File: src/rtl/package_sequencer.sv
// Frames one detector package into the downstream FIFO: header word, ENERGY_WORDS
// energy words, then a trailer carrying the bad-word flag and the word count.
module package_sequencer #(
  parameter int ENERGY_WORDS   = 1024,
  parameter int PACKAGE_LENGTH = 1036
) (
  input  logic        clk,
  input  logic        rst,
  input  logic        live_rising,
  input  logic        get_package,
  input  logic [15:0] r_pkglength,
  input  logic [13:0] r_evtno,
  input  logic [15:0] data_in,
  input  logic        fifo_full,
  output logic        wr_en,
  output logic [15:0] wr_data,
  output logic        busy,
  output logic        pkg_done,
  output logic        pkg_err,
  output logic [2:0]  err_code,
  output logic [15:0] evt_cnt,
  output logic [15:0] drop_cnt,
  output logic [1:0]  state_dbg
);

  typedef enum logic [1:0] {IDLE, CAPTURE, TRAILER, DONE} state_t;

  localparam logic [15:0] PKG_LEN = 16'(PACKAGE_LENGTH);
  localparam logic [12:0] WC_LAST = 13'(ENERGY_WORDS - 1);

  state_t      state_q, state_d;
  logic        wr_en_q, wr_en_d;
  logic [15:0] wr_data_q, wr_data_d;
  logic        busy_q, busy_d;
  logic        pkg_done_q, pkg_done_d;
  logic        pkg_err_q, pkg_err_d;
  logic [2:0]  err_code_q, err_code_d;
  logic [15:0] evt_cnt_q, evt_cnt_d;
  logic [15:0] drop_cnt_q, drop_cnt_d;
  logic [12:0] word_cnt_q, word_cnt_d;
  logic        bad_flag_q, bad_flag_d;
  logic        take_hdr;
  logic [1:0]  drop_inc;
  logic [16:0] drop_sum;

  // An abort followed by a rejected header in the same cycle drops two packages.
  assign drop_sum = {1'b0, drop_cnt_q} + {15'b0, drop_inc};

  always_comb begin
    state_d    = state_q;
    wr_en_d    = 1'b0;
    wr_data_d  = wr_data_q;
    pkg_done_d = 1'b0;
    pkg_err_d  = 1'b0;
    err_code_d = err_code_q;
    evt_cnt_d  = evt_cnt_q;
    drop_cnt_d = drop_cnt_q;
    word_cnt_d = word_cnt_q;
    bad_flag_d = bad_flag_q;
    take_hdr   = 1'b0;
    drop_inc   = 2'd0;

    if (live_rising) begin
      state_d    = IDLE;
      err_code_d = 3'd0;
      evt_cnt_d  = 16'd0;
      drop_cnt_d = 16'd0;
      word_cnt_d = 13'd0;
      bad_flag_d = 1'b0;
    end else begin
      case (state_q)
        IDLE: take_hdr = get_package;
        CAPTURE, TRAILER: begin
          if (get_package) begin
            pkg_err_d  = 1'b1;
            err_code_d = 3'd4;
            drop_inc   = 2'd1;
            state_d    = IDLE;
            take_hdr   = 1'b1;
          end else if (fifo_full) begin
            pkg_err_d  = 1'b1;
            err_code_d = 3'd3;
            drop_inc   = 2'd1;
            state_d    = IDLE;
          end else if (state_q == CAPTURE) begin
            wr_en_d    = 1'b1;
            wr_data_d  = data_in;
            word_cnt_d = word_cnt_q + 13'd1;
            bad_flag_d = bad_flag_q | (data_in[15:14] != 2'b10);
            if (word_cnt_q == WC_LAST) state_d = TRAILER;
          end else begin
            wr_en_d   = 1'b1;
            wr_data_d = {2'b01, bad_flag_q, word_cnt_q};
            state_d   = DONE;
          end
        end
        DONE: begin
          pkg_done_d = 1'b1;
          if (evt_cnt_q != 16'hFFFF) evt_cnt_d = evt_cnt_q + 16'd1;
          if (bad_flag_q) begin
            pkg_err_d  = 1'b1;
            err_code_d = 3'd5;
          end
          state_d  = IDLE;
          take_hdr = get_package;
        end
        default: state_d = IDLE;
      endcase

      // New header evaluation; its error cause overrides any earlier one this cycle.
      if (take_hdr) begin
        if (r_pkglength != PKG_LEN) begin
          pkg_err_d  = 1'b1;
          err_code_d = 3'd1;
          drop_inc   = drop_inc + 2'd1;
          state_d    = IDLE;
        end else if (fifo_full) begin
          pkg_err_d  = 1'b1;
          err_code_d = 3'd2;
          drop_inc   = drop_inc + 2'd1;
          state_d    = IDLE;
        end else begin
          state_d    = CAPTURE;
          wr_en_d    = 1'b1;
          wr_data_d  = {2'b11, r_evtno};
          word_cnt_d = 13'd0;
          bad_flag_d = 1'b0;
        end
      end
      drop_cnt_d = drop_sum[16] ? 16'hFFFF : drop_sum[15:0];
    end
    busy_d = (state_d != IDLE);
  end

  always_ff @(posedge clk or posedge rst) begin
    if (rst) begin
      state_q    <= IDLE;
      wr_en_q    <= 1'b0;
      wr_data_q  <= 16'd0;
      busy_q     <= 1'b0;
      pkg_done_q <= 1'b0;
      pkg_err_q  <= 1'b0;
      err_code_q <= 3'd0;
      evt_cnt_q  <= 16'd0;
      drop_cnt_q <= 16'd0;
      word_cnt_q <= 13'd0;
      bad_flag_q <= 1'b0;
    end else begin
      state_q    <= state_d;
      wr_en_q    <= wr_en_d;
      wr_data_q  <= wr_data_d;
      busy_q     <= busy_d;
      pkg_done_q <= pkg_done_d;
      pkg_err_q  <= pkg_err_d;
      err_code_q <= err_code_d;
      evt_cnt_q  <= evt_cnt_d;
      drop_cnt_q <= drop_cnt_d;
      word_cnt_q <= word_cnt_d;
      bad_flag_q <= bad_flag_d;
    end
  end

  assign wr_en     = wr_en_q;
  assign wr_data   = wr_data_q;
  assign busy      = busy_q;
  assign pkg_done  = pkg_done_q;
  assign pkg_err   = pkg_err_q;
  assign err_code  = err_code_q;
  assign evt_cnt   = evt_cnt_q;
  assign drop_cnt  = drop_cnt_q;
  assign state_dbg = state_q;

endmodule
File: config.mk
export PLATFORM = asap7
export DESIGN_NAME = package_sequencer
export DESIGN_NICKNAME = d
export VERILOG_FILES = /design/src/rtl/package_sequencer.sv
export SDC_FILE = /design/constraint.sdc
export NUM_CORES = 1
export LEC_CHECK = 0
export ABC_CLOCK_PERIOD_IN_PS = 1010
export BUFFER_PORTS_ARGS = -buffer_cell BUFx2_ASAP7_75t_R
export CAP_MARGIN = 5
export CORE_MARGIN = 1.5
export CORE_UTILIZATION = 25
export CORNER = WC
export CTS_BUF_LIST = BUFx8_ASAP7_75t_R
export DETAILED_ROUTE_END_ITERATION = 6
export PLACE_DENSITY = 0.41
export SLEW_MARGIN = 10
export SYNTH_ARGS = -nofsm -noshare
export SYNTH_HDL_FRONTEND = slang
export SYNTH_SLANG_ARGS = --single-unit
File: constraint.sdc
# times in ps, capacitances in fF
create_clock -name clk -period 1010 [get_ports clk]
set_input_delay 50.5 -clock clk [delete_from_list [all_inputs] [get_ports clk]]
set_output_delay 50.5 -clock clk [all_outputs]
set_load 1 [all_outputs]
==> summary.txt, run 1 <==
GRT
  – First-pass GRT wire length: 2670 um
  – Pin count of the biggest net entering global routing: 46
  – Vias in the first global route: 4,728
  – GRT Resource Usage Total: 0.0584
  – Total congestion overflow: 0

Setup path
  – Critical path origin: state_dbg[0]$_DFF_PP0_
  – Worst r2r src: state_dbg[0]$_DFF_PP0_
  – Setup crit end kind: register
  – Reg2Reg Setup Slack: 170 ps
  – Critical path fanouts, max: 10
  – WS Path Type: register to register
  – Arr. time, crit path: 883 ps
  – Worst Path Required: 1052 ps
  – Type of origin of the critical path: register
  – Reg-to-Reg End: drop_cnt[10]$_DFF_PP0_
  – Worst r2r path cells: 11

Die
  – # IOs: approximately 110
  – Die W: approximately 19 um
  – Die ar.: 360 sq um
  – Initial Util: 0.256
  – Row cnt: 58
  – Die H: 19.0 um
  – Core Area: 249 sq um

Power
  – Leak: around 0.91 uW
  – P per Cell Area: 1280 nW/um^2
  – Sw power: 31.4 uW
  – Gate power share: 0.119
  – Cell Int Power: 67.5 uW
  – Clock network power share: 0.515
  – Share of power burned in registers: 0.365
  – Max VDD drop: between 0.4 and 0.5 mV
  – Tot Pwr: 99.8 uW
  – Switch share: 0.315

Logic synthesis
  – Count leader, synth: INVx1
  – Synthesized area per cell: ~0.13 sq um
  – Cell variety after synth: 32
  – Ys Warns: 1
  – #FFs+latches synth: 70
  – Commonest cells in the netlist: 80 x INVx1, 70 x DFFASRHQNx1, 37 x BUFx2, 35 x AO21x1
  – Area of the mapped netlist: 63.8 sq um
  – Post-synth ARST share: 1.00
  – Register area share after synthesis: 0.416
  – Cells after Synth: roughly 480
  – Top-area cell type share of the netlist area: 0.416
  – Synth area leader: DFFASRHQNx1
  – Top cells by area, synth: DFFASRHQNx1 42%, INVx1 5.5%, AO21x1 4.8%
  – Synth Flop Type: DFFASRHQNx1

Clock network
  – CTS tree: done
  – Clock latency on the worst-skew pair: between 70 and 80 ps
  – Post-cts sizing count: 0
  – Setup bufs post-CTS: 0
  – Clk buf depth: 2
  – CTS buffer count: 9
  – Hold buffers post-CTS: 0
  – Htree depth: 3
  – Worst-path clk slew: 23 ps
  – Root Driver: BUFx8
  – CTS Sinks: 70

Drt
  – Pre-antenna DRT Iters: 4
  – Drt initial violations: 100
  – Final ANT Viol Nets: 0
  – DRC violations left: 0
  – Vias per cell: 6.55
  – Via count: 4,962
  – Highest metal used: M5
  – Post-Route WL: 1740 um
  – Routed wl M4: 120 um
  – DR WL/cell: about 2.3 um
  – Wl on M2: approximately 690 um
  – M3 WL post-DR: 855 um

STA
  – Worst-margin pin slew: about 220 ps
  – Max_slew headroom: 0.317
  – Fmax: roughly 1200 MHz
  – Setup tns final: 0 ps
  – Count of pins over their slew limit: 0
  – RSZ-0062 raised after global routing: false
  – Worst Skew: 4.65 ps
  – Post-layout minimum cycle time: 840 ps
  – Final worst-path cycle share: 0.832
  – Hold_ws: approximately 26 ps
  – Final setup margin: around 170 ps
  – Final setup fails: 0
  – Endpoints failing hold: 0

Hold path
  – HP Class: input port to asynchronous set/reset pin

Placement
  – RePlAce Congestion: 0.541
  – Port buffer count: 107
  – HPWL Detailed: 1300 um
  – Dpl ws: 106 ps

Layout
  – Synth-to-Final Area Change: 22.2%
  – Nets@finish: 689
  – # fillers: 1,290
  – Share of post-route cells with drive strength above 1: 0.354
  – Diodes inserted: 0

Run
  – Max Cap Viol: 0

Outcome
  – Status: complete, no violations
-- layout make-up --
class / instances / area, sq um / share of cell area
clock inverter: 5 / 0.321 / 0.00411
multi-input combinational: 289 / 30.9 / 0.396
sequential: 70 / 26.5 / 0.340
inverter: 80 / 3.54 / 0.0454
tap: 116 / 3.38 / 0.0434
tie: 70 / 3.06 / 0.0393
timing repair buffer: 117 / 8.53 / 0.109
clock buffer: 10 / 1.75 / 0.0224
-- power by group through the flow --
stage	sequential (uW)	combinational (uW)	clock (uW)
after floorplan	37.3	7.68	0
after global placement	37.3	12.0	0
after detailed placement	37.3	12.0	0
after CTS	36.4	12.1	53.4
after global routing	36.4	12.8	55.3
final	36.4	11.9	51.4
-- how the worst max path moves through the flow --
stage / cells after the start / end / slack (ps)
finish: 11 / drop_cnt[10]$_DFF_PP0_ / 170
global route: 11 / drop_cnt[12]$_DFF_PP0_ / 149
CTS: 11 / drop_cnt[10]$_DFF_PP0_ / 169
detailed placement: 12 / drop_cnt[10]$_DFF_PP0_ / 106
global placement: 12 / drop_cnt[12]$_DFF_PP0_ / 117
floorplan: 13 / drop_cnt[1]$_DFF_PP0_ / 210
-- layer usage --
layer	up-vias	global-route usage
M4	78	0.0215
M2	2738	0.126
M3	250	0.118
M5	0	0.0194
M7	-	0
M6	0	0
M1	1896	-
-- through the flow --
step | utilization | cells | instance area, sq um
3_5_place_dp | 0.304 | 742 | 75.9
6_report | 0.313 | 757 | 78.0
4_1_cts | 0.313 | 757 | 78.0
2_1_floorplan | - | 548 | 66.8
5_1_grt | 0.313 | 757 | 78.0
3_3_place_gp | 0.304 | 742 | 75.9
-- placed cells by master, fill, tap and decap left out, types with 17 or more instances in the layout --
master       instances
OR4x1               24
AND3x1              21
AO21x1              35
INVx1               79
OAI21x1             20
AOI21x1             17
TIEHIx1             70
BUFx2              117
OR3x1               21
DFFASRHQNx1         70
OA21x2              23
OA211x2             24
-- critical path: stages (launching register included) --
cell,delay [ps]
DFFASRHQNx1,117
XOR2x2,78
AND3x1,40
OR2x2,27
AO221x1,33
AND3x1,47
FAx1,50
OR5x1,101
OR5x1,96
OR4x1,118
BUFx2,74
AOI21x1,22
-- flip-flops by register name (all words and copies together), names as in the netlist --
register and cells:
bad_flag_q 1, wr_data 16, pkg_done 1, state_dbg 2
word_cnt_q 13, drop_cnt 16, pkg_err 1, busy 1
evt_cnt 16, err_code 3
-- cell families (layout without fill, tap and decap cells) --
| group | Yosys count | after routing | share of synthesized area |
|---|---|---|---|
| AOI/OAI and AO/OA | 131 | 131 | 0.231 |
| buffers and inverters | 119 | 212 | 0.0998 |
| and+or+nand+nor | 141 | 141 | 0.210 |
| xor gates and xnor gates | 14 | 14 | 0.0352 |
| other | 1 | 70 | 0.000685 |
| adders and majority gates | 3 | 3 | 0.00731 |
| DFF | 70 | 70 | 0.416 |
Note: power is estimated with default switching activity, not from simulation.
==> run 2, diff against run 1 <==
--- a/config.mk
+++ b/config.mk
@@ -5,7 +5,8 @@
 export SDC_FILE = /design/constraint.sdc
 export NUM_CORES = 1
 export LEC_CHECK = 0
-export ABC_CLOCK_PERIOD_IN_PS = 1010
+export ABC_AREA = 1
+export ABC_CLOCK_PERIOD_IN_PS = 860
 export BUFFER_PORTS_ARGS = -buffer_cell BUFx2_ASAP7_75t_R
 export CAP_MARGIN = 5
 export CORE_MARGIN = 1.5
==> constraint.sdc (replaced) <==
# times in ps, capacitances in fF
create_clock -name clk -period 860 [get_ports clk]
set_input_delay 43 -clock clk [delete_from_list [all_inputs] [get_ports clk]]
set_output_delay 43 -clock clk [all_outputs]
set_load 1 [all_outputs]
==> run 2 against run 1 <==
  * Critical path depth rose by 10
  * Utilization increased by 0.34 points
  * Non-clock buffer count down 1
  * Global-route usage is 0.69 points lower
  * Sequential power is 33% higher
  * Setup slack worse by 130 ps
  * Clock skew shrank 0.39 ps
  * Via count decreased by 7.7%
  * Critical endpoint is now drop_cnt[1]$_DFF_PP0_
  * Highest routed layer unchanged
==> summary.txt, run 2 <==
Die
  – Die ar.: 361 sq um (was 360 sq um)
  – Core Area: 250 sq um (was 249 sq um)
  – Initial Util: 0.256 (about the same)
  – Die W: 19.0 um (about the same)
  – Die H: 19.0 um (about the same)
  – # IOs: 108 (unchanged)
  – Row cnt: 58 (unchanged)

Drt
  – Vias per cell: 5.93 (was 6.55)
  – DR WL/cell: 1.97 um (was 2.30 um)
  – Routed wl M4: 110 um (was 120 um)
  – DRC violations left: 0 (unchanged)
  – M3 WL post-DR: 689 um (was 855 um)
  – Via count: 4,582 (was 4,962)
  – Post-Route WL: 1520 um (was 1740 um)
  – Drt initial violations: 87 (was 100)
  – Pre-antenna DRT Iters: 4 (unchanged)
  – Final ANT Viol Nets: 0 (unchanged)
  – Highest metal used: M5 (unchanged)
  – Wl on M2: 627 um (was 686 um)

Logic synthesis
  – Area of the mapped netlist: 64.0 sq um (was 63.8 sq um)
  – Synthesized area per cell: 0.134 sq um (was 0.133 sq um)
  – Top-area cell type share of the netlist area: 0.414 (was 0.416)
  – Cell variety after synth: 37 (was 32)
  – Commonest cells in the netlist: 92 x INVx1, 70 x DFFASRHQNx1, 59 x AO21x1, 36 x NOR2x1, 31 x NAND2x1 (was 80 x INVx1, 70 x DFFASRHQNx1, 37 x BUFx2, 35 x AO21x1)
  – Count leader, synth: INVx1 (unchanged)
  – Ys Warns: 1 (unchanged)
  – Register area share after synthesis: 0.414 (was 0.416)
  – Cells after Synth: 478 (was 479)
  – Post-synth ARST share: 1.00 (unchanged)
  – Synth area leader: DFFASRHQNx1 (unchanged)
  – Top cells by area, synth: DFFASRHQNx1 41%, AO21x1 8.1%, INVx1 6.3% (was DFFASRHQNx1 42%, INVx1 5.5%, AO21x1 4.8%)
  – #FFs+latches synth: 70 (unchanged)
  – Synth Flop Type: DFFASRHQNx1 (unchanged)

STA
  – Count of pins over their slew limit: 0 (unchanged)
  – Setup tns final: 0 ps (unchanged)
  – Worst Skew: 4.25 ps (was 4.65 ps)
  – Final worst-path cycle share: 0.953 (was 0.832)
  – RSZ-0062 raised after global routing: false (unchanged)
  – Endpoints failing hold: 0 (unchanged)
  – Max_slew headroom: 0.179 (was 0.317)
  – Final setup fails: 0 (unchanged)
  – Post-layout minimum cycle time: 820 ps (was 840 ps)
  – Fmax: 1220 MHz (was 1190 MHz)
  – Worst-margin pin slew: 263 ps (was 219 ps)

Clock network
  – Htree depth: 3 (unchanged)
  – Worst-path clk slew: 24 ps (was 23 ps)
  – CTS Sinks: 70 (unchanged)
  – Root Driver: BUFx8 (unchanged)
  – CTS tree: done (unchanged)
  – Clk buf depth: 2 (unchanged)
  – Clock latency on the worst-skew pair: 77 ps (about the same)
  – CTS buffer count: 9 (unchanged)

Setup path
  – Type of origin of the critical path: register (unchanged)
  – Critical path origin: state_dbg[0]$_DFF_PP0_ (unchanged)
  – CP delay by family, top: simple AND/OR/NAND/NOR gates (unchanged)
  – Worst r2r path cells: 21 (was 11)
  – WS Path Type: register to register (unchanged)
  – Crit-path most repeated cell: NOR2x2
  – Critical path buffer and inverter count: 3 (was 1)
  – Worst Path Required: 901 ps (was 1052 ps)
  – Worst r2r src: state_dbg[0]$_DFF_PP0_ (unchanged)
  – Max stage delay on crit path: 118 ps (about the same)
  – Critical path fanouts, max: 8 (was 10)
  – Setup crit end kind: register (unchanged)
  – Crit-path slowest cell: DFFASRHQNx1 (was OR4x1)
  – Arr. time, crit path: 861 ps (was 883 ps)
  – Cell Chain, Critical Path: NOR2x2 -> INVx1 -> AND2x2 -> AO21x1 -> AND2x2 -> OR3x1 -> INVx1 -> FAx1 -> NOR2x2 -> NAND2x2 -> NOR2x2 -> NAND2x2 -> NOR2x1 -> NAND2x2 -> NOR2x2 -> NAND2x1 -> NOR2x2 -> NAND2x2 -> OR3x1 -> BUFx4f -> AOI21x1 (was XOR2x2 -> AND3x1 -> OR2x2 -> AO221x1 -> AND3x1 -> FAx1 -> OR5x1 -> OR5x1 -> OR4x1 -> BUFx2 -> AOI21x1)
  – Logic depth of the worst path, buffers included: 21 (was 11)

Hold path
  – HP Class: input port to asynchronous set/reset pin (unchanged)

GRT
  – GRT Resource Usage Total: 0.0514 (was 0.0584)
  – First-pass GRT wire length: 2370 um (was 2670 um)
  – Pin count of the biggest net entering global routing: 39 (was 46)
  – Total congestion overflow: 0 (unchanged)
  – Vias in the first global route: 4,394 (was 4,728)

Power
  – P per Cell Area: 1570 nW/um^2 (was 1280 nW/um^2)
  – Leak: 0.910 uW (was 0.907 uW)
  – Switch share: 0.306 (was 0.315)
  – Sw power: 38.1 uW (was 31.4 uW)
  – Cell Int Power: 85.6 uW (was 67.5 uW)
  – Max VDD drop: 0.600 mV (was 0.492 mV)
  – Gate power share: 0.110 (was 0.119)
  – Clock network power share: 0.502 (was 0.515)
  – Share of power burned in registers: 0.388 (was 0.365)

Layout
  – Commonest cells after routing, fill and taps aside: 113 x BUFx2, 91 x INVx1, 70 x DFFASRHQNx1, 70 x TIEHIx1, 59 x AO21x1 (was 117 x BUFx2, 79 x INVx1, 70 x DFFASRHQNx1, 70 x TIEHIx1, 35 x AO21x1)
  – Share of post-route cells with drive strength above 1: 0.333 (was 0.354)
  – Nets@finish: 704 (was 689)
  – Synth-to-Final Area Change: 23.5% (was 22.2%)
  – Diodes inserted: 0 (unchanged)
  – Final instance area: 79.1 sq um (was 78.0 sq um)
  – Commonest non-fill, non-tap cell in the layout: BUFx2 (unchanged)

Outcome
  – Status: complete, no violations (unchanged)

Placement
  – RePlAce Congestion: 0.527 (was 0.541)
  – Port buffer count: 107 (unchanged)
  – Placed cell area: 76.7 sq um (was 75.9 sq um)
  – HPWL Detailed: 1210 um (was 1300 um)

Run
  – Max Cap Viol: 0 (unchanged)
-- run 2: cell types whose count changed after synthesis, sizes merged, moves of 10 or more --
cell   delta
NOR2     +31
AO21     +24
OR4      -23
NAND2    +22
INV      +20
OR3      -19
XOR2     +19
BUF      -17
OA21     -16
AND5     -12
XNOR2    -12
OA211    -10
OR2      -10
-- run 2: cells by family (layout without fill, tap and decap cells) --
group                      count (synthesis)  after routing  share of synthesized area
buffers and inverters                    122            232                      0.103
adders and majority gates                  1              1                    0.00319
and+or+nand+nor                          138            138                      0.224
xor gates and xnor gates                  21             21                     0.0526
AOI/OAI and AO/OA                        125            125                      0.202
other                                      1             70                   0.000683
DFF                                       70             70                      0.414
-- run 2: final timing paths --
check                                                to  slack (ps)
worst max-delay path              drop_cnt[1]$_DFF_PP0_          40
worst min-delay path             evt_cnt[3]$_DFFE_PP0P_           9
worst max register to register    drop_cnt[1]$_DFF_PP0_          40
worst min register to register  wr_data[14]$_DFFE_PP0N_          84
max in group asynchronous       word_cnt_q[6]$_DFF_PP0_         681
min in group clk                wr_data[14]$_DFFE_PP0N_          10
-- run 2: cell type report --
type | count | area (sq um)
Sequential cell | 70 | 26.5
Clock buffer | 10 | 1.75
Inverter | 100 | 4.55
Multi-Input combinational cell | 285 | 30.9
Fill cell | 1245 | 171
Clock inverter | 6 | 0.437
Timing Repair Buffer | 116 | 8.53
Tie cell | 70 | 3.06
Tap cell | 116 | 3.38
-- run 2: metrics by stage --
stage,worst slack (ps),std cells,utilization,hold WS [ps],power (uW)
floorplan,5.59,547,-,59.0,57.9
global placement,17.4,755,0.306,84.1,63.4
detailed placement,3.47,755,0.306,84.5,63.5
CTS,17.5,771,0.315,9.18,127
global route,1.53,773,0.316,9.84,130
finish,40.4,773,0.316,9.39,125
-- run 2: per-layer routing --
metal / vias up / global-route usage
M1: 1787 / -
M2: 2512 / 0.116
M3: 199 / 0.0948
M4: 84 / 0.0187
M5: 0 / 0.0239
M6: 0 / 0
M7: - / 0
-- run 2: power groups by stage --
| stage | clock network (uW) | registers [uW] | logic, uW |
|---|---|---|---|
| after floorplan | 0 | 49.6 | 8.30 |
| after global placement | 0 | 49.5 | 13.9 |
| after detailed placement | 0 | 49.5 | 13.9 |
| after CTS | 64.6 | 48.4 | 13.9 |
| after global routing | 67.3 | 48.4 | 14.8 |
| final | 62.5 | 48.4 | 13.7 |
-- run 2: timing repair --
item	4_1_cts	5_1_grt
gates resized for setup	0	3
endpoints found under the setup margin	0	14
setup buffers	0	2
hold buffers	0	0
==> run 3, diff against run 2 <==
--- a/config.mk
+++ b/config.mk
@@ -15,6 +15,7 @@
 export CTS_BUF_LIST = BUFx8_ASAP7_75t_R
 export DETAILED_ROUTE_END_ITERATION = 6
 export PLACE_DENSITY = 0.41
+export RECOVER_POWER = 25
 export SLEW_MARGIN = 10
 export SYNTH_ARGS = -nofsm -noshare
 export SYNTH_HDL_FRONTEND = slang
==> run 3 against run 2 <==
  * The run now ends with max-slew violations unresolved
  * Fmax unchanged
  * Flip-flop and latch count unchanged
  * Worst hold slack better by 0.90 ps
  * Cell count unchanged
  * Via count about the same
  * Count of clock-buffer cells in the layout unchanged
  * Global-route usage unchanged
  * Die area unchanged
  * Combinational power about the same
  * Sequential power about the same
  * Critical path type unchanged
  * Largest cell class unchanged
  * Highest routed layer unchanged
==> summary.txt, run 3 (synthesis results as in run 2) <==
Outcome
  – Status: complete, but fails checks (was complete, no violations)
  – Failing checks: max-slew violations

Drt
  – Vias per cell: 5.93 (about the same)
  – DR WL/cell: 1.97 um (about the same)
  – Post-Route WL: 1520 um (about the same)
  – Final ANT Viol Nets: 0 (unchanged)
  – DRC violations left: 0 (unchanged)
  – Pre-antenna DRT Iters: 4 (unchanged)
  – Via count: 4,581 (was 4,582)
  – Drt initial violations: 94 (was 87)

Layout
  – Commonest non-fill, non-tap cell in the layout: BUFx2 (unchanged)
  – Final instance area: 79.1 sq um (about the same)
  – Synth-to-Final Area Change: 23.5% (about the same)
  – Nets@finish: 704 (unchanged)
  – # fillers: 1,246 (was 1,245)
  – Commonest cells after routing, fill and taps aside: 114 x BUFx2, 92 x INVx1, 70 x DFFASRHQNx1, 70 x TIEHIx1, 59 x AO21x1 (was 113 x BUFx2, 91 x INVx1, 70 x DFFASRHQNx1, 70 x TIEHIx1, 59 x AO21x1)
  – Diodes inserted: 0 (unchanged)
  – Final std cells w/o fill: 773 (unchanged)
  – Share of post-route cells with drive strength above 1: 0.332 (was 0.333)

STA
  – Setup tns final: 0 ps (unchanged)
  – Worst-margin pin slew: 508 ps (was 263 ps)
  – Count of pins over their slew limit: 39 (was 0)
  – Final setup fails: 0 (unchanged)
  – Fmax: 1220 MHz (unchanged)
  – RSZ-0062 raised after global routing: false (unchanged)
  – Max_slew headroom: -0.588 (was 0.179)
  – Post-layout minimum cycle time: 820 ps (about the same)
  – Endpoints failing hold: 0 (unchanged)
  – Final worst-path cycle share: 0.953 (about the same)
  – Worst Skew: 4.17 ps (was 4.25 ps)
  – Hold_ws: 10.3 ps (was 9.39 ps)

Setup path
  – Reg2Reg Setup Slack: 40 ps (about the same)
  – Type of origin of the critical path: register (unchanged)
  – Critical path buffer and inverter count: 3 (unchanged)
  – Setup crit end kind: register (unchanged)
  – Worst r2r src: state_dbg[0]$_DFF_PP0_ (unchanged)
  – Worst r2r path cells: 21 (unchanged)
  – Cell Chain, Critical Path: NOR2x2 -> INVx1 -> AND2x2 -> AO21x1 -> AND2x2 -> OR3x1 -> INVx1 -> FAx1 -> NOR2x2 -> NAND2x2 -> NOR2x2 -> NAND2x2 -> NOR2x1 -> NAND2x2 -> NOR2x2 -> NAND2x1 -> NOR2x2 -> NAND2x2 -> OR3x1 -> BUFx4f -> AOI21x1 (unchanged)
  – Crit-path most repeated cell: NOR2x2 (unchanged)
  – WS Path Type: register to register (unchanged)
  – Worst Path Required: 901 ps (about the same)
  – CP delay by family, top: simple AND/OR/NAND/NOR gates (unchanged)
  – Arr. time, crit path: 861 ps (about the same)
  – Max stage delay on crit path: 118 ps (about the same)
  – Crit-path slowest cell: DFFASRHQNx1 (unchanged)
  – Critical path fanouts, max: 8 (unchanged)
  – Reg-to-Reg End: drop_cnt[1]$_DFF_PP0_ (unchanged)

Die
  – Core Area: 250 sq um (unchanged)
  – Die ar.: 361 sq um (unchanged)
  – Die H: 19.0 um (unchanged)
  – # IOs: 108 (unchanged)
  – Die W: 19.0 um (unchanged)
  – Row cnt: 58 (unchanged)
  – Initial Util: 0.256 (unchanged)

Power
  – Max VDD drop: 0.602 mV (was 0.600 mV)
  – Leak: 0.909 uW (was 0.910 uW)
  – Tot Pwr: 125 uW (about the same)
  – P per Cell Area: 1580 nW/um^2 (was 1570 nW/um^2)

Run
  – Max Cap Viol: 0 (unchanged)

Clock network
  – Worst-path clk slew: 23 ps (was 24 ps)
  – Clock latency on the worst-skew pair: 77 ps (about the same)
  – CTS buffer count: 9 (unchanged)
  – Hold buffers post-CTS: 0 (unchanged)
  – CTS Sinks: 70 (unchanged)
  – Clk buf depth: 2 (unchanged)
  – Htree depth: 3 (unchanged)
  – CTS tree: done (unchanged)
  – Root Driver: BUFx8 (unchanged)

Placement
  – HPWL Detailed: 1210 um (unchanged)
  – RePlAce Congestion: 0.527 (unchanged)
  – Placed cells: 755 (unchanged)
  – Port buffer count: 107 (unchanged)
  – Placed cell area: 76.7 sq um (unchanged)

Hold path
  – Worst Hold Path Cells: 3
  – Hold Path Origin: data_in[14]
  – Hold Path End: wr_data[14]$_DFFE_PP0N_
  – HP Class: input port to register (was input port to asynchronous set/reset pin)

GRT
  – GRT Resource Usage Total: 0.0514 (unchanged)
  – Vias in the first global route: 4,394 (unchanged)
  – Total congestion overflow: 0 (unchanged)
  – Pin count of the biggest net entering global routing: 39 (unchanged)
  – First-pass GRT wire length: 2370 um (unchanged)
==> run 3: power breakdown <==
group          switching (uW)  internal [uW]
clock network            29.5           33.0
registers               0.404           47.9
logic                    8.12           4.77
total                    38.1           85.6
==> run 3: tightest hold or removal path: stages <==
cell	delay, ps
BUFx2	27
OAI22x1	19
AOI22x1	18
==> run 3: repair_timing <==
item                                    CTS  global route
endpoints found under the setup margin    0            14
setup buffers                             0             2
resized for setup                         0             3
==> run 3: metal layers <==
layer / GRT usage / up-vias / routed length (um)
M1: - / 1787 / -
M2: 0.116 / 2518 / 630
M3: 0.0948 / 193 / 687
M4: 0.0187 / 83 / 107
M5: 0.0239 / 0 / 94
M6: 0 / 0 / 0
M7: 0 / - / 0
==> run 3: worst max path at each step <==
stage	start	endpoint	depth (start not counted)
finish	state_dbg[0]$_DFF_PP0_	drop_cnt[1]$_DFF_PP0_	21
global placement	r_pkglength[1]	drop_cnt[0]$_DFF_PP0_	24
floorplan	state_dbg[1]$_DFF_PP0_	drop_cnt[10]$_DFF_PP0_	24
global route	state_dbg[1]$_DFF_PP0_	drop_cnt[1]$_DFF_PP0_	23
detailed placement	r_pkglength[1]	drop_cnt[0]$_DFF_PP0_	24
CTS	state_dbg[0]$_DFF_PP0_	drop_cnt[1]$_DFF_PP0_	21
==> run 3: cell type report <==
cell class	instances	area (sq um)	area share
inverters	100	4.52	0.0572
clock buffers	10	1.75	0.0221
clock inverters	6	0.437	0.00553
repair buffers	116	8.51	0.108
multi-input cells	285	30.9	0.390
well taps	116	3.38	0.0428
flip-flops and latches	70	26.5	0.336
tie cells	70	3.06	0.0387
==> run 3: per-stage QoR <==
step / worst slack [ps] / util
6_report: 40.4 / 0.316
4_1_cts: 17.5 / 0.315
3_3_place_gp: 17.4 / 0.306
2_1_floorplan: 5.59 / -
5_1_grt: 1.53 / 0.316
3_5_place_dp: 3.47 / 0.306
